[config.mk]
export PLATFORM = ihp-sg13g2
export DESIGN_NAME = acc_seq_ctrl
export DESIGN_NICKNAME = d
export VERILOG_FILES = /design/src/rtl/acc_seq_ctrl.sv
export SDC_FILE = /design/constraint.sdc
export NUM_CORES = 1
export LEC_CHECK = 0
export BUFFER_PORTS_ARGS = -buffer_cell sg13g2_buf_1
export CAP_MARGIN = 20
export CORE_ASPECT_RATIO = 2
export CORE_UTILIZATION = 60
export CTS_CLUSTER_SIZE = 5
export DETAILED_ROUTE_END_ITERATION = 12
export PLACE_DENSITY = 0.94
export SLEW_MARGIN = 30
export SYNTH_ARGS = -nofsm -noshare
export SYNTH_HDL_FRONTEND = slang
export SYNTH_HIERARCHICAL = 1
export SYNTH_SLANG_ARGS = --single-unit
[constraint.sdc]
create_clock -name i_clk -period 5.5 [get_ports i_clk]
set_input_delay 1.1 -clock i_clk [delete_from_list [all_inputs] [get_ports i_clk]]
set_output_delay 1.1 -clock i_clk [all_outputs]
set_load 0.01 [all_outputs]
[src/rtl/acc_seq_ctrl.sv]
// Purpose: sequenced accumulator; sums i_count unsigned 32-bit operand beats and presents sum + sticky carry.
// Latency: result valid one cycle after the last accepted beat (one cycle after start when i_count == 0).
// Backpressure: o_in_ready high only in ACCUM; result held in DONE until i_out_ready, no new start until then.
//
// Ports:
//   i_clk, i_rst_n            clock, asynchronous active-low reset
//   i_start, i_count          start request and operand count (sampled in IDLE only)
//   o_busy                    high while a job is in ACCUM or DONE
//   i_in_valid/o_in_ready     operand beat handshake, i_in_data is the operand
//   o_out_valid/i_out_ready   result handshake, o_out_sum / o_out_carry carry the result

// Team 32-bit adder: {o_c32, o_v} = i_va + i_vb + i_c0.
module Accumulator32bit (
   input  logic [31:0] i_va,
   input  logic [31:0] i_vb,
   input  logic        i_c0,
   output logic [31:0] o_v,
   output logic        o_c32
);
   logic [32:0] sum_w;

   assign sum_w = {1'b0, i_va} + {1'b0, i_vb} + {32'd0, i_c0};
   assign o_v   = sum_w[31:0];
   assign o_c32 = sum_w[32];
endmodule

module acc_seq_ctrl #(
   parameter int CNT_W = 8
) (
   input  logic             i_clk,
   input  logic             i_rst_n,
   input  logic             i_start,
   input  logic [CNT_W-1:0] i_count,
   output logic             o_busy,
   input  logic             i_in_valid,
   input  logic [31:0]      i_in_data,
   output logic             o_in_ready,
   output logic             o_out_valid,
   output logic [31:0]      o_out_sum,
   output logic             o_out_carry,
   input  logic             i_out_ready
);
   typedef enum logic [1:0] {
      S_IDLE  = 2'd0,
      S_ACCUM = 2'd1,
      S_DONE  = 2'd2
   } state_t;

   localparam logic [CNT_W-1:0] CNT_ONE  = {{(CNT_W-1){1'b0}}, 1'b1};
   localparam logic [CNT_W-1:0] CNT_ZERO = '0;

   state_t           state;
   logic [31:0]      acc;
   logic             carry_flag;
   logic [CNT_W-1:0] cnt;

   logic [31:0]      add_v;
   logic             add_c;
   logic             beat_acc;

   // Single adder instance; carry-in is tied low, the carry-out feeds the sticky flag.
   Accumulator32bit u_add (
      .i_va  (acc),
      .i_vb  (i_in_data),
      .i_c0  (1'b0),
      .o_v   (add_v),
      .o_c32 (add_c)
   );

   // o_in_ready is registered and is high exactly while in ACCUM.
   assign beat_acc = o_in_ready & i_in_valid;

   // The accumulator itself is the result register: it only moves on accepted
   // beats, so it is stable through DONE and keeps its value back in IDLE.
   assign o_out_sum   = acc;
   assign o_out_carry = carry_flag;

   always_ff @(posedge i_clk or negedge i_rst_n) begin
      if (!i_rst_n) begin
         state       <= S_IDLE;
         acc         <= 32'd0;
         carry_flag  <= 1'b0;
         cnt         <= CNT_ZERO;
         o_busy      <= 1'b0;
         o_in_ready  <= 1'b0;
         o_out_valid <= 1'b0;
      end else begin
         case (state)
            S_IDLE: begin
               if (i_start) begin
                  acc        <= 32'd0;
                  carry_flag <= 1'b0;
                  cnt        <= i_count;
                  o_busy     <= 1'b1;
                  if (i_count != CNT_ZERO) begin
                     state      <= S_ACCUM;
                     o_in_ready <= 1'b1;
                  end else begin
                     // Zero-length job goes straight to an all-zero result.
                     state       <= S_DONE;
                     o_out_valid <= 1'b1;
                  end
               end
            end

            S_ACCUM: begin
               if (beat_acc) begin
                  acc        <= add_v;
                  carry_flag <= carry_flag | add_c;
                  cnt        <= cnt - CNT_ONE;
                  if (cnt == CNT_ONE) begin
                     state       <= S_DONE;
                     o_in_ready  <= 1'b0;
                     o_out_valid <= 1'b1;
                  end
               end
            end

            S_DONE: begin
               // i_start is deliberately ignored here, even on the handshake cycle.
               if (i_out_ready) begin
                  state       <= S_IDLE;
                  o_out_valid <= 1'b0;
                  o_busy      <= 1'b0;
               end
            end

            default: begin
               state       <= S_IDLE;
               o_busy      <= 1'b0;
               o_in_ready  <= 1'b0;
               o_out_valid <= 1'b0;
            end
         endcase
      end
   end
endmodule

==> results.sh, run 1 <==
export IMPL_clock_path_buffers=2
export IMPL_die_w_microns=111
export IMPL_avgSynthCellArea_sq_um=13.3
export IMPL_rsz0062_at_grt="false"
export IMPL_startpoint="i_in_data[0]"
export IMPL_grt_overflow_total=0
export IMPL_syn_to_final_growth_pct=11.9
export IMPL_worstSetupPathType="input pin to register"
export IMPL_port_buffers=80
export IMPL_clk_latency_ps=180
export IMPL_die_h_microns=187
export IMPL_power_density_nw_per_um2=247
export IMPL_viasPerCell=6.51
export IMPL_multi_input_area_sq_um=4190
export IMPL_grt_pass1_vias=3713
export IMPL_status="finished, final reports clean"
export IMPL_post_route_min_period_ps=3280
export IMPL_synth_commonest_cells="82 x o21ai_1, 50 x inv_1, 49 x nand3_1"
export IMPL_fin_nets=672
export IMPL_synthFlopType="dfrbpq_1"
export IMPL_crit_path_end="o_out_sum[25]"
export IMPL_sw_frac_of_total=0.389
export IMPL_fin_cells=627
export IMPL_crit_path_frequent_cell="o21ai_1"
export IMPL_seq_area_frac_synth=0.325
export IMPL_seq_area_sq_um=2250
export IMPL_row_count=39
export IMPL_cts_resized_gates=0
export IMPL_p_clk_frac=0.109
export IMPL_synth_area_sq_um=6930
export IMPL_critPathCaptureType="register"
export IMPL_cts_hold_fix_buffers=0
export IMPL_grt_max_degree=9
export IMPL_tightest_slew_ps=386
export IMPL_p_seq_frac=0.425
export IMPL_max_stage_delay_ps=390
export IMPL_cp_max_fo=5
export IMPL_syn_inst=522
export IMPL_r2r_start="o_out_sum[2]"
export IMPL_grt_pass1_wl_mm=23.9
export IMPL_cts_sinks=46
export IMPL_synth_area_top_cells="dfrbpq_1 33%, o21ai_1 11%, xnor2_1 8.6%"
export IMPL_fin_setup_tns_ps=0
export IMPL_drive_above_1_share=0.0255
export IMPL_drv_slew=0
export IMPL_fmax_ghz=0.304
export IMPL_dr_pass1_iters=7
export IMPL_route_vias_total=4082
export IMPL_nFillCells=555
export IMPL_timing_rr_end="o_out_sum[25]"
export IMPL_final_util=0.698
export IMPL_coreArea_sq_um=11100
export IMPL_hold_class="register to register"
export IMPL_hold_viol=0
export IMPL_routabilityCongestion=0.508
export IMPL_fin_crit_sh=0.597
export IMPL_slew_headroom=0.846
export IMPL_ctsRootBufferMaster="buf_8"
export IMPL_power_leakage_nw=250
export IMPL_cts_tree="done"
export IMPL_antenna_cells=0
export IMPL_cp_num_buf_inv=1
export IMPL_drt_wl_total_mm=14.9
export IMPL_cell_internal_pwr_mw=1.17
export IMPL_irDropWorstVdd_v=0.00328
export IMPL_comb_power_share=0.465
export IMPL_yosysWarnings=4
export IMPL_antenna_found_initial=0
export IMPL_yosysMostFrequentCell="o21ai_1"
export IMPL_critPathSlowestCell="a221oi_1"
export IMPL_initial_core_util=0.624
export IMPL_setup_viol=0
export IMPL_synth_distinct_cells=34
export IMPL_synth_top_cell_area_share=0.325
export IMPL_synth_top_area_cell="dfrbpq_1"
export IMPL_cts_setup_buffers=0
export IMPL_total_power_mw=1.92
export IMPL_route_detailed_drc=0
export IMPL_dp_hpwl_mm=11.9
export IMPL_die_area_sq_um=20800
export IMPL_cp_top_family="compound AO/OA/AOI/OAI gates"
export IMPL_drv_fanout=0
export IMPL_switchingPower_mw=0.747
export IMPL_r2r_setup_slack_ps=3010
export IMPL_tap_cells=0
export IMPL_clk_pin_slew_ps=30
export IMPL_crit_chain="buf_1 > o21ai_1 > and2_1 > o21ai_1 > a221oi_1 > nor3_1 > nor4_2 > o21ai_1 > a221oi_1 > nor2_2 > and4_1 > nor4_2 > nand3_1 > o21ai_1"
export IMPL_maxCapViolations=0
export IMPL_worstPathRequired_ps=5550
export IMPL_startpoint_type="input pin"
export IMPL_ys_ff_latch=46
export IMPL_htree_num_levels=3
export IMPL_track_usage=0.103
export IMPL_numCtsBuffers=9
export IMPL_path_depth=14
export IMPL_ant_nets=0
export IMPL_dp_cells=616
export IMPL_first_iter_violations=392
export IMPL_r2r_cells=13
export IMPL_pin_count=81
export IMPL_clock_skew_ps=2.77
export IMPL_worst_endpoint_arrival_ps=3330
export IMPL_wl_per_cell_microns=23.7
[routing by layer]
metal,track usage,wire [microns]
Metal2,0.320,8370
Metal3,0.112,5140
Metal4,0.0103,1350
Metal5,0,0
[state kept, by name, indices dropped and copies added, names as in the netlist]
name and flops:
o_out_sum 32, o_in_ready 1, cnt 8, state 2
o_out_valid 1, o_out_carry 1, o_busy 1
[cell families after synthesis]
kind of cell	synth area share
XOR/XNOR	0.134
AND/OR/NAND/NOR	0.251
buffers and inverters	0.0696
flip-flops	0.325
multiplexers	0.00523
AO/OA/AOI/OAI	0.214
other	0.00105
[tightest hold or removal path, stage by stage (launching register included)]
cell and delay [ps]:
dfrbpq_1 190, a21oi_1 50, a21oi_1 30
[layout by cell type (no fill, tap or decap)]
cell	count
buf_1	109
o21ai_1	82
inv_1	52
nand3_1	49
dfrbpq_1	46
xnor2_1	41
nand2_1	34
nor2_1	34
a21oi_1	29
xor2_1	23
a21o_1	20
nand2b_1	13
nor3_1	12
a22oi_1	10
and2_1	10
buf_8	9
nor4_1	7
or2_1	7
a221oi_1	7
nand4_1	6
nand3b_1	4
and3_1	4
tielo	4
nor2b_1	3
nor4_2	3
mux2_1	2
and4_1	2
a21oi_2	1
or3_2	1
or3_1	1
nor2_2	1
and4_2	1
[stage by stage]
step | instance area, sq um | worst slack, ps | hold WS, ps
final | 7760 | 2220 | 298
after global routing | 7760 | 2010 | 320
after CTS | 7760 | 2260 | 301
after detailed placement | 7540 | 2080 | 292
after global placement | 7540 | 2210 | 286
after floorplan | 6950 | 2590 | 279
[final cells by class]
class	instances	share of cell area
Inverter	50	0.0351
Clock buffer	9	0.0274
Multi-Input combinational cell	407	0.540
Sequential cell	46	0.290
Clock inverter	2	0.00140
Tie cell	4	0.00374
Timing Repair Buffer	109	0.102
[how the worst min path moves through the flow]
stage / endpoint / cells after the start / slack (ps) / from
after global placement: o_out_carry / 2 / 290 / state[0]
after CTS: o_out_carry / 2 / 300 / state[0]
after detailed placement: o_out_carry / 2 / 290 / state[0]
final: o_out_carry / 2 / 300 / state[0]
after floorplan: cnt[5] / 2 / 280 / cnt[5]
after global routing: o_out_carry / 2 / 320 / state[0]
[power groups by stage]
stage / sequential (mW) / clock (mW) / combinational [mW]
after floorplan: 0.808 / 0 / 0.660
after detailed placement: 0.816 / 0 / 0.880
after global placement: 0.808 / 0 / 0.843
after CTS: 0.814 / 0.211 / 0.889
after global routing: 0.837 / 0.225 / 1.00
final: 0.816 / 0.210 / 0.893
No activity file was read; power rests on OpenSTA's default activity.
==> run 2, diff against run 1 <==
--- a/config.mk
+++ b/config.mk
@@ -8,10 +8,10 @@
 export BUFFER_PORTS_ARGS = -buffer_cell sg13g2_buf_1
 export CAP_MARGIN = 20
 export CORE_ASPECT_RATIO = 2
-export CORE_UTILIZATION = 60
+export CORE_UTILIZATION = 58
 export CTS_CLUSTER_SIZE = 5
 export DETAILED_ROUTE_END_ITERATION = 12
-export PLACE_DENSITY = 0.94
+export PLACE_DENSITY = 0.91
 export SLEW_MARGIN = 30
 export SYNTH_ARGS = -nofsm -noshare
 export SYNTH_HDL_FRONTEND = slang
==> constraint.sdc (replaced) <==
create_clock -name i_clk -period 3.2 [get_ports i_clk]
set_input_delay 0.64 -clock i_clk [delete_from_list [all_inputs] [get_ports i_clk]]
set_output_delay 0.64 -clock i_clk [all_outputs]
set_load 0.01 [all_outputs]
==> run 2 against run 1 <==
- routed wire length rose by 0.17%
- worst hold slack improved by 7.3 ps
- first-iteration DRC count rose by 5.6%
- via count rose by 0.83%
- critical path type unchanged
- highest routed layer unchanged
- die area rose by 2.6%
==> results.sh, run 2 (synthesis results as in run 1) <==
export IMPL_die_h_microns=190
export IMPL_status="finished, final reports clean"
export IMPL_fin_cells=627
export IMPL_syn_to_final_growth_pct=11.9
export IMPL_port_buffers=80
export IMPL_clk_latency_ps=180
export IMPL_drv_fanout=0
export IMPL_cp_max_fo=5
export IMPL_drv_slew=0
export IMPL_dp_hpwl_mm=12.1
export IMPL_cts_resized_gates=0
export IMPL_total_power_mw=3.30
export IMPL_critPathSlowestCell="a221oi_1"
export IMPL_clock_path_buffers=2
export IMPL_setup_viol=0
export IMPL_dr_pass1_iters=5
export IMPL_track_usage=0.0978
export IMPL_irDropWorstVdd_v=0.00513
export IMPL_fin_nets=672
export IMPL_numCtsBuffers=9
export IMPL_drt_wl_total_mm=14.9
export IMPL_worstPathRequired_ps=3250
export IMPL_max_stage_delay_ps=360
export IMPL_route_detailed_drc=0
export IMPL_viasPerCell=6.56
export IMPL_antenna_cells=0
export IMPL_worstSetupPathType="input pin to register"
export IMPL_layout_commonest_cell="buf_1"
export IMPL_drive_above_1_share=0.0271
export IMPL_fmax_ghz=0.359
export IMPL_min_path_cells=2
export IMPL_rsz0062_at_grt="false"
export IMPL_r2r_cells=13
export IMPL_cp_top_family="compound AO/OA/AOI/OAI gates"
export IMPL_cts_setup_buffers=0
export IMPL_startpoint_type="input pin"
export IMPL_routabilityCongestion=0.528
export IMPL_cp_num_buf_inv=1
export IMPL_worst_endpoint_arrival_ps=2830
export IMPL_pin_count=81
export IMPL_fin_crit_sh=0.870
export IMPL_cts_tree="done"
export IMPL_initial_core_util=0.597
export IMPL_antenna_found_initial=0
export IMPL_cts_hold_fix_buffers=0
export IMPL_tap_cells=0
export IMPL_critPathCaptureType="register"
export IMPL_power_leakage_nw=275
export IMPL_fin_setup_tns_ps=0
export IMPL_grt_overflow_total=0
export IMPL_grt_max_degree=9
export IMPL_power_density_nw_per_um2=425
export IMPL_htree_num_levels=3
export IMPL_clk_pin_slew_ps=30
export IMPL_fin_area_sq_um=7760
export IMPL_ctsRootBufferMaster="buf_8"
export IMPL_wl_metal3_mm=5.23
export IMPL_hold_worst_slack_ps=306
export IMPL_coreArea_sq_um=11600
export IMPL_final_cell_mix="108 x buf_1, 82 x o21ai_1, 52 x inv_1"
export IMPL_multi_input_area_sq_um=4190
export IMPL_r2r_setup_slack_ps=720
export IMPL_metal2_length_mm=8.43
export IMPL_die_area_sq_um=21300
export IMPL_timing_rr_end="o_out_carry"
export IMPL_wl_per_cell_microns=23.7
export IMPL_largest_reg_flops=32
export IMPL_cts_sinks=46
export IMPL_post_route_min_period_ps=2780
export IMPL_hold_viol=0
export IMPL_first_iter_violations=414
export IMPL_maxCapViolations=0
export IMPL_r2r_start="o_out_sum[2]"
export IMPL_dpl_cell_area_sq_um=7540
export IMPL_row_count=40
export IMPL_tightest_slew_ps=375
export IMPL_grt_pass1_vias=3735
export IMPL_route_vias_total=4116
export IMPL_seq_area_sq_um=2250
export IMPL_ant_nets=0
export IMPL_holdPathEnd="cnt[5]"
export IMPL_crit_chain="buf_1 > o21ai_1 > and2_1 > o21ai_1 > a221oi_1 > nor2_1 > a221oi_1 > a21oi_1 > a21oi_1 > nor3_1 > a21oi_1 > xnor2_1 > nand3_1 > o21ai_1"
export IMPL_holdCritStartpoint="cnt[5]"
export IMPL_grt_pass1_wl_mm=23.6
export IMPL_dr_wl_metal4_mm=1.24
export IMPL_die_w_microns=112
export IMPL_clock_skew_ps=2.90
export IMPL_nFillCells=618
export IMPL_dp_cells=616
export IMPL_slew_headroom=0.850
export IMPL_hold_class="register to register"
run 2: metal layers:
layer | up-vias | track usage | share of wire
Metal5 | - | 0 | 0
Metal4 | 0 | 0.00438 | 0.083
Metal1 | 2049 | - | -
Metal2 | 1850 | 0.290 | 0.57
Metal3 | 217 | 0.117 | 0.35
run 2: metrics by stage:
step,utilization,setup slack (ps)
3_5_place_dp,0.649,253
6_report,0.668,417
5_1_grt,0.668,201
2_1_floorplan,-,754
4_1_cts,0.668,445
3_3_place_gp,0.649,395
run 2: power breakdown:
group          switching, mW  internal [mW]
Sequential             0.234           1.17
Clock                  0.149          0.208
Combinational          0.900          0.639
Total                   1.28           2.01
run 2: tightest hold or removal path, stage by stage, from the launching register on:
cell and delay [ps]:
dfrbpq_1 180, o21ai_1 50, o21ai_1 40
run 2: worst max path at each step:
stage	start	endpoint	slack [ps]	cells past startpoint
2_1_floorplan	i_in_data[0]	o_out_sum[25]	750	13
3_3_place_gp	i_in_data[0]	o_out_sum[29]	390	14
3_5_place_dp	i_in_data[0]	o_out_sum[31]	250	14
4_1_cts	i_in_data[0]	o_out_sum[31]	450	14
5_1_grt	i_in_data[0]	o_out_sum[25]	200	14
6_report	i_in_data[0]	o_out_sum[31]	420	14
run 2: cell type report:
| class | instances | area share |
|---|---|---|
| Timing Repair Buffer | 109 | 0.102 |
| Sequential cell | 46 | 0.290 |
| Inverter | 50 | 0.0351 |
| Tie cell | 4 | 0.00374 |
| Clock inverter | 2 | 0.00140 |
| Multi-Input combinational cell | 407 | 0.540 |
| Clock buffer | 9 | 0.0274 |
==> run 3, diff against run 2 <==
--- a/config.mk
+++ b/config.mk
@@ -7,11 +7,13 @@
 export LEC_CHECK = 0
 export BUFFER_PORTS_ARGS = -buffer_cell sg13g2_buf_1
 export CAP_MARGIN = 20
+export CELL_PAD_IN_SITES_DETAIL_PLACEMENT = 1
+export CELL_PAD_IN_SITES_GLOBAL_PLACEMENT = 2
 export CORE_ASPECT_RATIO = 2
-export CORE_UTILIZATION = 58
+export CORE_UTILIZATION = 35
 export CTS_CLUSTER_SIZE = 5
 export DETAILED_ROUTE_END_ITERATION = 12
-export PLACE_DENSITY = 0.91
+export PLACE_DENSITY = 0.9
 export SLEW_MARGIN = 30
 export SYNTH_ARGS = -nofsm -noshare
 export SYNTH_HDL_FRONTEND = slang
==> run 3 against run 2 <==
- register-to-register slack worse by 20 ps
- first-iteration DRC count down 49%
- worst hold slack better by 3.8 ps
- sequential cell count did not move
- power is 1.7% higher
- setup slack lost 32 ps
- critical path depth unchanged
- sequential share of layout area is 0.10 points lower
- non-clock buffer count up 4
- via count down 3.4%
==> results.sh, run 3 (synthesis results as in run 1) <==
export IMPL_layout_commonest_cell="buf_1"
export IMPL_coreArea_sq_um=19400
export IMPL_antenna_cells=0
export IMPL_track_usage=0.0765
export IMPL_routabilityCongestion=0.504
export IMPL_dr_wl_metal4_microns=698
export IMPL_hold_viol=0
export IMPL_drv_fanout=0
export IMPL_top_usage_layer="Metal2"
export IMPL_wl_per_cell_microns=27.5
export IMPL_die_area_sq_um=31500
export IMPL_initial_core_util=0.357
export IMPL_metal4_usage=0.00218
export IMPL_grt_use_metal2=0.223
export IMPL_grt_pass1_wl_mm=27.3
export IMPL_cts_resized_gates=0
export IMPL_numCtsBuffers=9
export IMPL_clock_path_buffers=2
export IMPL_grt_max_degree=9
export IMPL_status="finished, final reports clean"
export IMPL_slew_headroom=0.834
export IMPL_antenna_found_initial=0
export IMPL_power_density_nw_per_um2=430
export IMPL_clock_skew_ps=2.03
export IMPL_row_count=52
export IMPL_fin_setup_tns_ps=0
export IMPL_power_leakage_nw=691
export IMPL_die_h_microns=234
export IMPL_htree_num_levels=3
export IMPL_fmax_ghz=0.355
export IMPL_port_buffers=80
export IMPL_cts_sinks=46
export IMPL_worst_endpoint_arrival_ps=2860
export IMPL_fin_crit_sh=0.880
export IMPL_hold_class="register to register"
export IMPL_first_iter_violations=211
export IMPL_ant_nets=0
export IMPL_cts_hold_fix_buffers=0
export IMPL_metal2_length_mm=10.3
export IMPL_route_vias_total=3978
export IMPL_die_w_microns=135
export IMPL_nFillCells=1492
export IMPL_cts_setup_buffers=0
export IMPL_fin_nets=676
export IMPL_maxCapViolations=0
export IMPL_grtUsagemetal3=0.0948
export IMPL_largest_reg_flops=32
export IMPL_clk_pin_slew_ps=30
export IMPL_tap_cells=0
export IMPL_cts_tree="done"
export IMPL_critPathCaptureType="register"
export IMPL_viasPerCell=6.30
export IMPL_final_cell_mix="113 x buf_1, 82 x o21ai_1, 52 x inv_1"
export IMPL_drive_above_1_share=0.0254
export IMPL_grt_pass1_vias=3979
export IMPL_pin_count=81
export IMPL_clk_latency_ps=170
export IMPL_cp_max_fo=5
export IMPL_wl_metal3_mm=6.39
export IMPL_dr_pass1_iters=4
export IMPL_fin_cells=631
export IMPL_startpoint_type="input pin"
export IMPL_worstPathRequired_ps=3250
export IMPL_setup_viol=0
export IMPL_worstSetupPathType="input pin to register"
export IMPL_drv_slew=0
export IMPL_tightest_slew_ps=415
export IMPL_irDropWorstVdd_v=0.00845
export IMPL_grt_overflow_total=0
export IMPL_dp_hpwl_mm=14.5
export IMPL_rsz0062_at_grt="false"
export IMPL_drt_wl_total_mm=17.3
export IMPL_route_detailed_drc=0
export IMPL_syn_to_final_growth_pct=12.3
export IMPL_ctsRootBufferMaster="buf_8"
export IMPL_dp_cells=619
export IMPL_post_route_min_period_ps=2820
-- run 3: critical path, stage by stage --
cell      delay, ps
buf_1           110
nand2_1         120
a21o_1          150
a221oi_1        130
a221oi_1        160
nor2_1          240
a221oi_1        270
a21oi_1         200
a21oi_1          70
nor3_1          230
a21oi_1         150
a21oi_1         140
nand4_1         140
a21oi_1         100
-- run 3: area by class of cell --
| class | count | area (sq um) | area share |
|---|---|---|---|
| flip-flops and latches | 46 | 2250 | 0.289 |
| repair buffers | 113 | 820 | 0.105 |
| clock buffers | 9 | 212 | 0.0273 |
| clock inverters | 2 | 10.9 | 0.00140 |
| tie cells | 4 | 29.0 | 0.00373 |
| inverters | 50 | 272 | 0.0349 |
| multi-input cells | 407 | 4190 | 0.538 |
-- run 3: worst paths after layout --
check	from	endpoint	slack, ps	cells past startpoint
worst max-delay path	i_in_data[7]	o_out_carry	380	14
worst min register to register	cnt[5]	cnt[5]	310	2
worst max register to register	o_out_sum[7]	o_out_carry	700	13
worst min-delay path	cnt[5]	cnt[5]	310	2
max in group asynchronous	i_rst_n	o_out_sum[6]	1840	3
min in group asynchronous	i_rst_n	o_out_sum[18]	810	1
-- run 3: per-stage QoR --
step	total power, mW	setup slack [ps]	utilization	instance area [sq um]	hold WS, ps
floorplan	2.52	754	-	6950	279
global placement	2.91	212	0.389	7560	293
detailed placement	3.01	42.8	0.389	7560	299
CTS	3.38	201	0.400	7780	308
global route	3.62	138	0.401	7790	328
finish	3.35	385	0.401	7790	310
-- run 3: per-layer routing --
metal	vias up	part of all wire
Metal5	-	0
Metal4	0	0.040
Metal3	98	0.37
Metal2	1818	0.59
Metal1	2062	-
-- run 3: report_power, final --
| part | switching (mW) | internal, mW | total [mW] |
|---|---|---|---|
| combinational | 0.944 | 0.645 | 1.59 |
| clock | 0.151 | 0.209 | 0.360 |
| sequential | 0.238 | 1.17 | 1.40 |
| total | 1.33 | 2.02 | 3.35 |
